<file path="config.mk">
export PLATFORM = ihp-sg13g2
export DESIGN_NAME = temp_sensor_poller
export DESIGN_NICKNAME = d
export VERILOG_FILES = /design/src/rtl/iot_sensor_pkg.sv /design/src/rtl/poller_period_timer.sv /design/src/rtl/temp_sensor_poller.sv
export SDC_FILE = /design/constraint.sdc
export NUM_CORES = 1
export LEC_CHECK = 0
export BUFFER_PORTS_ARGS = -buffer_cell sg13g2_buf_1
export CORE_AREA = 24 24 103 145
export CTS_BUF_LIST = sg13g2_buf_4 sg13g2_buf_8 sg13g2_buf_16
export CTS_CLUSTER_DIAMETER = 120
export DETAILED_ROUTE_END_ITERATION = 7
export DIE_AREA = 0 0 127 169
export PLACE_DENSITY_LB_ADDON = 0.12
export SKIP_CTS_REPAIR_TIMING = 1
export SLEW_MARGIN = 20
export SYNTH_ARGS = -nofsm -noshare
export SYNTH_HDL_FRONTEND = slang
export SYNTH_HIERARCHICAL = 1
export SYNTH_SLANG_ARGS = --single-unit
</file>
<file path="constraint.sdc">
create_clock -name clk -period 1.9 [get_ports clk]
set_input_delay 0.095 -clock clk [delete_from_list [all_inputs] [get_ports clk]]
set_output_delay 0.095 -clock clk [all_outputs]
set_load 0.03 [all_outputs]
</file>
<file path="src/rtl/iot_sensor_pkg.sv">
// Shared types for the sensor polling slice.
// Holds the poller FSM state encoding and I2C direction constant.
package iot_sensor_pkg;

  typedef enum logic [2:0] {
    IDLE,
    REQ_MSB,
    WAIT_MSB,
    REQ_LSB,
    WAIT_LSB,
    EMIT,
    NEXT
  } poller_state_e;

  localparam logic I2C_READ = 1'b1;

endpackage

</file>
<file path="src/rtl/poller_period_timer.sv">
// Loadable down-counter that spaces poll sweeps.
// Ports: clk, rst_n, clr/load (reload PERIOD-1), dec (count down), tc (at zero).
module poller_period_timer #(
  parameter int PERIOD = 50000
) (
  input  logic clk,
  input  logic rst_n,
  input  logic clr,
  input  logic load,
  input  logic dec,
  output logic tc
);

  localparam int W = $clog2(PERIOD);
  localparam logic [W-1:0] RELOAD = W'(PERIOD - 1);

  logic [W-1:0] cnt_q;

  always_ff @(posedge clk or negedge rst_n) begin
    if (!rst_n) begin
      cnt_q <= RELOAD;
    end else if (clr || load) begin
      cnt_q <= RELOAD;
    end else if (dec && !tc) begin
      cnt_q <= cnt_q - 1'b1;
    end
  end

  assign tc = (cnt_q == '0);

endmodule

</file>
<file path="src/rtl/temp_sensor_poller.sv">
// Round-robin TMP102-class poller over a shared i2c_master, valid/ready sample out.
// Ports: clk, rst_n, enable, i2c_* request/response, sample_* stream, sensor_error,
// alarm_hi/alarm (compare only when TEMP_POLLER_ALARM_EN is defined, else alarm=0).
module temp_sensor_poller
  import iot_sensor_pkg::*;
#(
  parameter int NUM_SENSORS = 4,
  parameter logic [7*NUM_SENSORS-1:0] SENSOR_ADDRS = {7'h4B, 7'h4A, 7'h49, 7'h48},
  parameter int POLL_PERIOD = 50000,
  parameter int MAX_RETRIES = 2,
  localparam int CH_W = (NUM_SENSORS > 1) ? $clog2(NUM_SENSORS) : 1
) (
  input  logic                   clk,
  input  logic                   rst_n,
  input  logic                   enable,
  output logic                   i2c_start,
  output logic [6:0]             i2c_addr,
  output logic                   i2c_rw_n,
  input  logic [7:0]             i2c_rdata,
  input  logic                   i2c_done,
  input  logic                   i2c_ack_error,
  output logic [15:0]            sample_data,
  output logic [CH_W-1:0]        sample_ch,
  output logic                   sample_valid,
  input  logic                   sample_ready,
  output logic [NUM_SENSORS-1:0] sensor_error,
  input  logic [15:0]            alarm_hi,
  output logic [NUM_SENSORS-1:0] alarm
);

  poller_state_e state_q, state_d;

  logic [CH_W-1:0] ch_q;
  logic [2:0]      retry_q;
  logic [7:0]      msb_q;

  logic tmr_tc, tmr_dec, tmr_load;
  logic cap_msb, do_emit, do_fail, do_retry, do_accept, do_next;
  logic can_retry, last_ch;

  assign can_retry = (retry_q < 3'(MAX_RETRIES));
  assign last_ch   = (ch_q == CH_W'(NUM_SENSORS - 1));
  assign i2c_start = (state_q == REQ_MSB) || (state_q == REQ_LSB);
  assign i2c_rw_n  = I2C_READ;

  always_comb begin
    i2c_addr = SENSOR_ADDRS[6:0];
    for (int k = 0; k < NUM_SENSORS; k++) begin
      if (ch_q == CH_W'(k)) i2c_addr = SENSOR_ADDRS[7*k +: 7];
    end
  end

  poller_period_timer #(
    .PERIOD (POLL_PERIOD)
  ) u_timer (
    .clk   (clk),
    .rst_n (rst_n),
    .clr   (!enable),
    .load  (tmr_load),
    .dec   (tmr_dec),
    .tc    (tmr_tc)
  );

  always_ff @(posedge clk or negedge rst_n) begin
    if (!rst_n) state_q <= IDLE;
    else        state_q <= state_d;
  end

  // NACK wins over a same-cycle done; a failed LSB restarts the pair.
  always_comb begin
    state_d   = state_q;
    tmr_dec   = 1'b0;
    tmr_load  = 1'b0;
    cap_msb   = 1'b0;
    do_emit   = 1'b0;
    do_fail   = 1'b0;
    do_retry  = 1'b0;
    do_accept = 1'b0;
    do_next   = 1'b0;
    if (!enable) begin
      state_d = IDLE;
    end else begin
      unique case (state_q)
        IDLE: begin
          tmr_dec = 1'b1;
          if (tmr_tc) state_d = REQ_MSB;
        end
        REQ_MSB: state_d = WAIT_MSB;
        REQ_LSB: state_d = WAIT_LSB;
        WAIT_MSB, WAIT_LSB: begin
          if (i2c_ack_error) begin
            if (can_retry) begin
              do_retry = 1'b1;
              state_d  = REQ_MSB;
            end else begin
              do_fail = 1'b1;
              state_d = NEXT;
            end
          end else if (i2c_done) begin
            if (state_q == WAIT_MSB) begin
              cap_msb = 1'b1;
              state_d = REQ_LSB;
            end else begin
              do_emit = 1'b1;
              state_d = EMIT;
            end
          end
        end
        EMIT: begin
          if (sample_ready) begin
            do_accept = 1'b1;
            state_d   = NEXT;
          end
        end
        NEXT: begin
          do_next = 1'b1;
          if (last_ch) begin
            tmr_load = 1'b1;
            state_d  = IDLE;
          end else begin
            state_d = REQ_MSB;
          end
        end
        default: state_d = IDLE;
      endcase
    end
  end

  always_ff @(posedge clk or negedge rst_n) begin
    if (!rst_n) begin
      ch_q         <= '0;
      retry_q      <= '0;
      msb_q        <= '0;
      sample_data  <= '0;
      sample_ch    <= '0;
      sample_valid <= 1'b0;
      sensor_error <= '0;
    end else if (!enable) begin
      ch_q         <= '0;
      retry_q      <= '0;
      sample_valid <= 1'b0;
    end else begin
      if (cap_msb)  msb_q <= i2c_rdata;
      if (do_retry) retry_q <= retry_q + 1'b1;
      if (do_fail)  sensor_error[ch_q] <= 1'b1;
      if (do_emit) begin
        sample_data        <= {msb_q, i2c_rdata};
        sample_ch          <= ch_q;
        sample_valid       <= 1'b1;
        sensor_error[ch_q] <= 1'b0;
      end
      if (do_accept) sample_valid <= 1'b0;
      if (do_next) begin
        retry_q <= '0;
        ch_q    <= last_ch ? '0 : ch_q + 1'b1;
      end
    end
  end

`ifdef TEMP_POLLER_ALARM_EN
  always_ff @(posedge clk or negedge rst_n) begin
    if (!rst_n) begin
      alarm <= '0;
    end else if (do_emit) begin
      alarm[ch_q] <= $signed({msb_q, i2c_rdata}) > $signed(alarm_hi);
    end
  end
`else
  logic unused_alarm_hi;
  assign unused_alarm_hi = ^alarm_hi;
  assign alarm = '0;
`endif

endmodule

</file>
==> results of run 1 <==
-- cell usage after synthesis (all sizes together) --
cell type and instances:
nor2 18, nand2b 6, o21ai 13, tielo 1
nor2b 7, nand2 7, mux2 30, xnor2 1
a21oi 26, and3 4, xor2 3, nor4 9
inv 10, nand3b 5, nor3 10, nand4 2
buf 22, or2 6, or4 1, a21o 2
tiehi 1, a221oi 2, and4 1, dfrbpq 55
or3 2, and2 7, nand3 7
-- flip-flops by register name (all words and copies together), names as in the netlist --
signal and flops:
sample_data 16, sample_valid 1, msb_q 8, ch_q 2, sample_ch 2, sensor_error 4, state_q 3, retry_q 3
u_timer/cnt_q 16
-- layout make-up --
type	instances	area, um^2	share of cell area [%]
Sequential cell	55	2690	50.5
Clock inverter	1	5.44	0.102
Clock buffer	9	131	2.45
Multi-Input combinational cell	169	1930	36.2
Tie cell	10	72.6	1.36
Timing Repair Buffer	60	435	8.17
Inverter	10	59.9	1.12
-- layer usage --
metal   part of all wire, %  vias to the layer above  GRT usage [%]  wire (um)
Metal1                    -                     1040              -          -
Metal2                   58                      872           15.6       4810
Metal3                   39                       34           7.63       3250
Metal4                  2.5                        0              0        207
Metal5                    0                        -              0          0
-- worst paths after layout --
path,endpoint,from,cells after the start
setup / recovery,u_timer/cnt_q[9]$_DFFE_PN1P_,state_q[0]$_DFFE_PN0P_,6
hold / removal,msb_q[7]$_DFFE_PN0P_,i2c_rdata[7],2
setup reg to reg,u_timer/cnt_q[9]$_DFFE_PN1P_,state_q[0]$_DFFE_PN0P_,6
hold reg to reg,sensor_error[3]$_DFFE_PN0P_,sensor_error[3]$_DFFE_PN0P_,2
max in group asynchronous,ch_q[1]$_DFFE_PN0P_,rst_n,4
min in group asynchronous,state_q[1]$_DFFE_PN0P_,rst_n,1
-- report_power, final --
part / switching, mW / total, mW / internal [mW]
registers: 0.0692 / 1.89 / 1.82
logic: 0.254 / 0.425 / 0.172
clock network: 0.232 / 0.409 / 0.176
-- per-stage QoR --
stage | cells | setup slack, ns | util [%]
2_1_floorplan | 266 | 0.403 | -
3_3_place_gp | 304 | 0.393 | 56.3
3_5_place_dp | 304 | 0.394 | 56.3
4_1_cts | 314 | 0.374 | 57.8
5_1_grt | 314 | 0.251 | 57.8
6_report | 314 | 0.358 | 57.8
-- cells by family after synthesis --
kind of cell	share of synthesized area, %
XOR/XNOR	1.18
other	0.295
multiplexers	11.1
AND/OR/NAND/NOR	18.5
flip-flops	54.7
AO/OA/AOI/OAI	8.51
buffers and inverters	5.75
==> results.cfg, run 1 <==
[finish]
drive_gt1_share_pct = 7.32
final_cell_mix = buf_1, dfrbpq_1, mux2_1
antenna_cells = 0
n_fill_cell = 519
syn_to_final_growth_pct = 8.25
fin_nets = 345
fin_area_mm2 = 0.00533
mostFrequentLayoutCell = buf_1

[setup_path]
cp-start-kind = flop
cpMaxStageDelayCell = or3_1
crit_chain = or2_1 -> nor3_1 -> nand3_1 -> or3_1 -> nor4_1 -> mux2_1
critPathBufInv = 0
cp_data_required_time_ns = 2.02
crit_type = flop to flop
cp_top_family = simple AND/OR/NAND/NOR gates
cp_max_fo = 7
crit_path_end_kind = flop
rrSetupSlack_ns = 0.36
critical-path-max-stage-delay_ns = 0.28
cp.arrival_ns = 1.66

[yosys]
synth_warnings = 4
yosysUniqueCellTypes = 38
seq_area_frac_synth_pct = 54.7
synth_area_leader_cell = dfrbpq_1
synth_area_mm2 = 0.00492
avgSynthCellArea_um2 = 19.1
synth_top_area_share_pct = 54.7
yosys_register_bits = 55
synth_area_leaders = dfrbpq_1, mux2_1, a21oi_1, o21ai_1, nor2_1
syn_inst = 258

[sta]
hold_slack_ns = 0.0655
slew_headroom_pct = 83.2
finalSetupViolations = 0
worst_pin_slew_ns = 0.421
fin_skew_ns = 0.00564
fin_crit_ns = 1.54
rsz0062_at_grt = false
fin_setup_tns_ns = 0
finalCritPeriodShare_pct = 81.1
hold_viol = 0
drv_fanout = 0
maxSlewViolCount = 0
fmax_ghz = 0.649

[global_routing]
antenna_found_initial = 0
grt_max_degree = 9
overflow = 0
grt_pass1_wl_um = 13300
grt_usage_pct = 5.59
grt_pass1_vias = 2014

[placement]
routabilityCongestion = 0.510
port_buffers = 39
hpwl_um = 6540
dpl-instance-area_mm2 = 0.00519

[worst_hold_path]
min_path_type = input port to flop

[power]
power_mw = 2.72
power_density_mw_per_mm2 = 511
p_leak_nw = 260
vdd_drop_max_uv = 3230

[floorplanning]
dieArea_mm2 = 0.0215
num_io_pins = 66
start_util_pct = 53.4
die_h_um = 169
coreArea_mm2 = 0.00922
taps = 0
fp-row-count = 31
die_width_um = 127

[flow_run]
cap_viol_max_count = 0

[detailed_routing]
initialDrtViolationCount = 139
drc_errors = 0
vias = 1946
dr.pass1.iters = 5
vias_per_cell = 6.20
wirelength_um = 8270
drtAntennaViolNets = 0
routedWlPerCell_um = 26.3

[cts]
cts-buffers-inserted = 9
clkTransAtPathRegs_ns = 0.05
clock_latency_ns = 0.23
clock_sinks = 55
cts_tree = done
ctsHtreeMaxLevel = 3
clock-root-buffer = buf_4
clockBufferDepth = 2

[outcome]
status = finished, final reports clean
(Power assumes the default switching activity.)
==> run 2: changes to the inputs <==
Settings changed: ABC_AREA set to 1, CORE_AREA 24 24 103 145 to 24 24 105 147, DIE_AREA 0 0 127 169 to 0 0 129 171.
Clock period 1.9 ns to 1.5 ns, I/O delays scaled along.
==> run 2 against run 1 <==
Compared with the run above: sequential power is 34% higher; setup slack got worse by 0.34 ns; via count up 18%; die area grew 2.8%; global-route usage is 0.078 points higher; clock power rose by 33%.
==> results.cfg, run 2 <==
[finish]
syn_to_final_growth_pct = 14.2
antenna_cells = 0
largestRegisters = sample_data x16, u_timer/cnt_q x16, msb_q x8
mostFrequentLayoutCell = buf_1
drive_gt1_share_pct = 11.8
multi_input_comb_area_mm2 = 0.00194
fin_util_pct = 62.2
final_cell_mix = buf_1, inv_1, dfrbpq_1
seqCellArea_mm2 = 0.00270
n_fill_cell = 531
fin_nets = 451

[cts]
clockBufferDepth = 2
clock_latency_ns = 0.23
cts-buffers-inserted = 9
clkTransAtPathRegs_ns = 0.05
cts_tree = done
ctsHtreeMaxLevel = 3
clock-root-buffer = buf_4
clock_sinks = 55

[global_routing]
grt_pass1_wl_um = 13900
grt_usage_pct = 5.67
grt_pass1_vias = 2358
overflow = 0
antenna_found_initial = 0
grt_max_degree = 9

[yosys]
synth_top_area_share_pct = 52.3
ys.flop_type = dfrbpq_1
synth_area_leader_cell = dfrbpq_1
seq_area_frac_synth_pct = 52.3
yosys_register_bits = 55
ys_top_cells_by_count = dfrbpq_1, nand2_1, inv_1
synth_warnings = 4
avgSynthCellArea_um2 = 15.2
syn_inst = 338
synth_area_leaders = dfrbpq_1, nand2_1, inv_1, nand3_1, o21ai_1
yosysUniqueCellTypes = 26
synth_most_common_cell = dfrbpq_1
synth_area_mm2 = 0.00515

[setup_path]
crit_type = flop to flop
cp.arrival_ns = 1.60
cp-start-kind = flop
cp_data_required_time_ns = 1.62
cp_max_fo = 4
crit_path_end_kind = flop

[floorplanning]
coreArea_mm2 = 0.00945
dieArea_mm2 = 0.0221
fp-row-count = 31
taps = 0
die_width_um = 129
die_h_um = 171
num_io_pins = 66
start_util_pct = 54.5

[detailed_routing]
initialDrtViolationCount = 99
drc_errors = 0
vias_per_cell = 5.40
routedWlPerCell_um = 20.2
dr.pass1.iters = 4
wirelength_um = 8590
vias = 2296
drtAntennaViolNets = 0

[sta]
finalCritPeriodShare_pct = 98.9
maxSlewViolCount = 0
rsz0062_at_grt = true
hold_viol = 0
drv_fanout = 0
fin_skew_ns = 0.00626
fin_crit_ns = 1.48
fin_setup_tns_ns = 0
slew_headroom_pct = 90.5
fmax_ghz = 0.674
finalSetupViolations = 0
hold_slack_ns = 0.0265
worst_pin_slew_ns = 0.239

[placement]
routabilityCongestion = 0.496
port_buffers = 39
hpwl_um = 6970

[power]
p_leak_nw = 244
power_density_mw_per_mm2 = 677
power_mw = 3.98
vdd_drop_max_uv = 5660

[flow_run]
cap_viol_max_count = 0

[worst_hold_path]
min_path_type = input port to flop

[outcome]
status = finished, final reports clean
-- run 2: cell types whose count changed in the layout (fill, tap and decap cells not counted), moves of 7 or more --
cell	delta
a21oi_1	-8
inv_1	+44
nor2_1	+10
buf_1	+14
nand2_2	+9
nand3_1	+18
mux2_1	-30
o21ai_1	+9
nor4_1	-7
nand4_1	+16
nand2_1	+43
-- run 2: final timing paths --
kind                                              start                            end  slack, ns  cells past startpoint
min                                        sample_ready       sample_valid$_DFFE_PN0P_       0.03                      2
min reg2reg                        msb_q[0]$_DFFE_PN0P_     sample_data[8]$_DFFE_PN0P_       0.29                      2
max                        u_timer/cnt_q[2]$_DFFE_PN1P_         state_q[1]$_DFFE_PN0P_       0.02                     13
max reg2reg                u_timer/cnt_q[2]$_DFFE_PN1P_         state_q[1]$_DFFE_PN0P_       0.02                     13
min in group asynchronous                         rst_n     sample_data[6]$_DFFE_PN0P_       0.08                      1
max in group asynchronous                         rst_n  u_timer/cnt_q[10]$_DFFE_PN0P_       0.94                      3
-- run 2: where the power goes --
group	switching, mW	internal (mW)	total [mW]
Clock	0.310	0.234	0.544
Sequential	0.128	2.40	2.53
Combinational	0.587	0.322	0.909
-- run 2: layout make-up --
cell class	instances	area share [%]
Clock buffer	9	2.22
Tie cell	10	1.23
Multi-Input combinational cell	210	33.0
Clock inverter	6	0.555
Inverter	50	4.69
Timing Repair Buffer	85	12.4
Sequential cell	55	45.9
-- run 2: logic make-up (layout without fill, tap and decap cells) --
logic type | after synthesis | in the layout | share of synthesized area (%)
compound gates | 44 | 44 | 8.39
flops | 55 | 55 | 52.3
xor+xnor | 8 | 8 | 2.26
other cells | 2 | 10 | 0.282
buf+inv | 71 | 150 | 9.83
simple gates | 158 | 158 | 26.9
-- run 2: stage by stage --
step                cells  setup slack (ns)  instance area (um^2)
floorplan             346           -0.0603                  5210
global placement      406            0.0202                  5620
detailed placement    406            0.0143                  5620
CTS                   421          -0.00289                  5790
global route          425            -0.121                  5880
finish                425            0.0167                  5880
-- run 2: routing by layer --
metal	wire length [um]	GRT usage [%]	share of wire, %
Metal2	5050	15.1	59
Metal3	3370	8.27	39
Metal4	166	0	1.9
Metal5	0	0	0
-- run 2: worst max-delay path, cell delays in order, from the launching register on --
cell	delay [ns]
dfrbpq_1	0.19
inv_1	0.05
nor3_2	0.14
nand4_1	0.17
nor3_2	0.13
nand4_1	0.17
nor3_2	0.12
inv_1	0.05
nor2b_1	0.07
nor2_1	0.07
nand2_2	0.07
nor2b_1	0.06
nand2_1	0.05
nand2_1	0.03
==> run 3: changes to the inputs <==
--- a/config.mk
+++ b/config.mk
@@ -10,4 +10,2 @@
 export CORE_AREA = 24 24 105 147
-export CTS_BUF_LIST = sg13g2_buf_4 sg13g2_buf_8 sg13g2_buf_16
-export CTS_CLUSTER_DIAMETER = 120
 export DETAILED_ROUTE_END_ITERATION = 7
==> constraint.sdc (replaced) <==
create_clock -name clk -period 1.5 [get_ports clk]
set_input_delay 0.225 -clock clk [delete_from_list [all_inputs] [get_ports clk]]
set_output_delay 0.225 -clock clk [all_outputs]
set_load 0.03 [all_outputs]
==> run 3 against run 2 <==
Compared with the run above: cell area is 0.62% higher; via count is 1.2% higher; hold slack better by 0.14 ns; maximum frequency is 1.6% higher; combinational power is 1% higher; first-iteration DRC count is 49% higher; largest cell class unchanged.
==> results.cfg, run 3 (synthesis gave the netlist of run 2 again) <==
[detailed_routing]
initialDrtViolationCount = 148
dr_wl_metal4_um = 207
vias_per_cell = 5.45
routedWlPerCell_um = 20.3
vias = 2323
routed.top_layer = Metal4
wl_metal3_um = 3410
drc_errors = 0
wirelength_um = 8670
wl_metal2_um = 5050
dr.pass1.iters = 4
drtAntennaViolNets = 0

[flow_run]
cap_viol_max_count = 0

[finish]
drive_gt1_share_pct = 14.1
mostFrequentLayoutCell = buf_1
final_cell_mix = buf_1, dfrbpq_1, nand2_1
fin_nets = 452
fin_area_mm2 = 0.00592
largestRegisters = sample_data x16, u_timer/cnt_q x16, msb_q x8
syn_to_final_growth_pct = 14.9
fin_util_pct = 62.6
antenna_cells = 0

[floorplanning]
die_width_um = 129
num_io_pins = 66
die_h_um = 171
coreArea_mm2 = 0.00945
fp-row-count = 31
start_util_pct = 54.5
taps = 0
dieArea_mm2 = 0.0221

[setup_path]
cp.arrival_ns = 1.58
cp-start-kind = flop
cp_data_required_time_ns = 1.62
crit_path_frequent_cell = nor3_2
cpMaxStageDelayCell = dfrbpq_2
cp-startpoint = u_timer/cnt_q[2]$_DFFE_PN1P_
crit_chain = inv_4 -> nor3_2 -> nand4_1 -> nor3_2 -> nand4_1 -> nor3_2 -> inv_1 -> nor2b_2 -> nor2_2 -> nand2_2 -> nor2b_1 -> nand2_1 -> nand2_1
crit_type = flop to flop
crit_path_end_kind = flop
cp_max_fo = 3
r2r-start = u_timer/cnt_q[2]$_DFFE_PN1P_
critical-path-max-stage-delay_ns = 0.21

[cts]
cts_tree = done
clock_latency_ns = 0.23
clock-root-buffer = buf_4
clockBufferDepth = 2
clock_sinks = 55
cts-buffers-inserted = 9
ctsHtreeMaxLevel = 3
clkTransAtPathRegs_ns = 0.05

[placement]
port_buffers = 39
routabilityCongestion = 0.484
hpwl_um = 6940
dpl-instance-area_mm2 = 0.00564

[sta]
hold_slack_ns = 0.167
fmax_ghz = 0.685
drv_fanout = 0
slew_headroom_pct = 90.3
hold_viol = 0
fin_skew_ns = 0.00464
fin_crit_ns = 1.46
worst_pin_slew_ns = 0.244
maxSlewViolCount = 0
finalSetupViolations = 0
rsz0062_at_grt = true
finalCritPeriodShare_pct = 97.3

[power]
power_density_mw_per_mm2 = 680
power_mw = 4.02
vdd_drop_max_uv = 4940
p_leak_nw = 243

[global_routing]
grt_pass1_wl_um = 14000
grt_pass1_vias = 2363
antenna_found_initial = 0
grt_usage_pct = 5.65
overflow = 0
grt_max_degree = 9

[worst_hold_path]
min_path_type = input port to flop
hp-start = i2c_rdata[7]

[outcome]
status = finished, final reports clean
-- run 3: changes by cell type in the layout (fill, tap and decap cells not counted), moves of 2 or more --
cell / change
nand2_2: +2
dfrbpq_1: -2
buf_1: +4
inv_1: -7
nand2_1: -2
dfrbpq_2: +2
buf_2: +2
-- run 3: metrics by stage --
step	std cells	setup TNS (ns)	worst slack, ns
2_1_floorplan	346	-0.105	-0.0603
3_3_place_gp	405	0	0.0505
3_5_place_dp	405	0	0.0321
4_1_cts	420	0	0.0139
5_1_grt	426	-1.09	-0.0894
6_report	426	0	0.0408
-- run 3: final timing paths --
check	end	slack, ns	cells past startpoint
max in group asynchronous	msb_q[1]$_DFFE_PN0P_	0.85	3
worst max register to register	state_q[1]$_DFFE_PN0P_	0.04	13
min in group asynchronous	sample_data[6]$_DFFE_PN0P_	0.32	1
worst max-delay path	state_q[1]$_DFFE_PN0P_	0.04	13
worst min-delay path	sample_data[7]$_DFFE_PN0P_	0.17	3
worst min register to register	sample_data[10]$_DFFE_PN0P_	0.29	2
-- run 3: area by class of cell --
class	count	area, um^2
Fill cell	530	3530
Timing Repair Buffer	86	731
Tie cell	10	72.6
Sequential cell	55	2700
Inverter	50	283
Clock inverter	1	5.44
Multi-Input combinational cell	210	1960
Clock buffer	14	167
-- run 3: worst max-delay path, delay by kind of cell, from the launching register on --
family,cells,cell delay [ns]
flip-flops,1,0.21
AND/OR/NAND/NOR,11,1.07
buffers and inverters,2,0.08
-- run 3: per-layer routing --
layer	vias to the layer above	GRT usage, %
Metal1	1291	-
Metal2	995	15.5
Metal3	37	7.94
Metal5	-	0
Metal4	0	0
-- run 3: where the power goes --
part	total, mW	switching, mW	internal (mW)
logic	0.921	0.596	0.325
registers	2.54	0.132	2.40
clock network	0.564	0.304	0.261
total	4.02	1.03	2.99
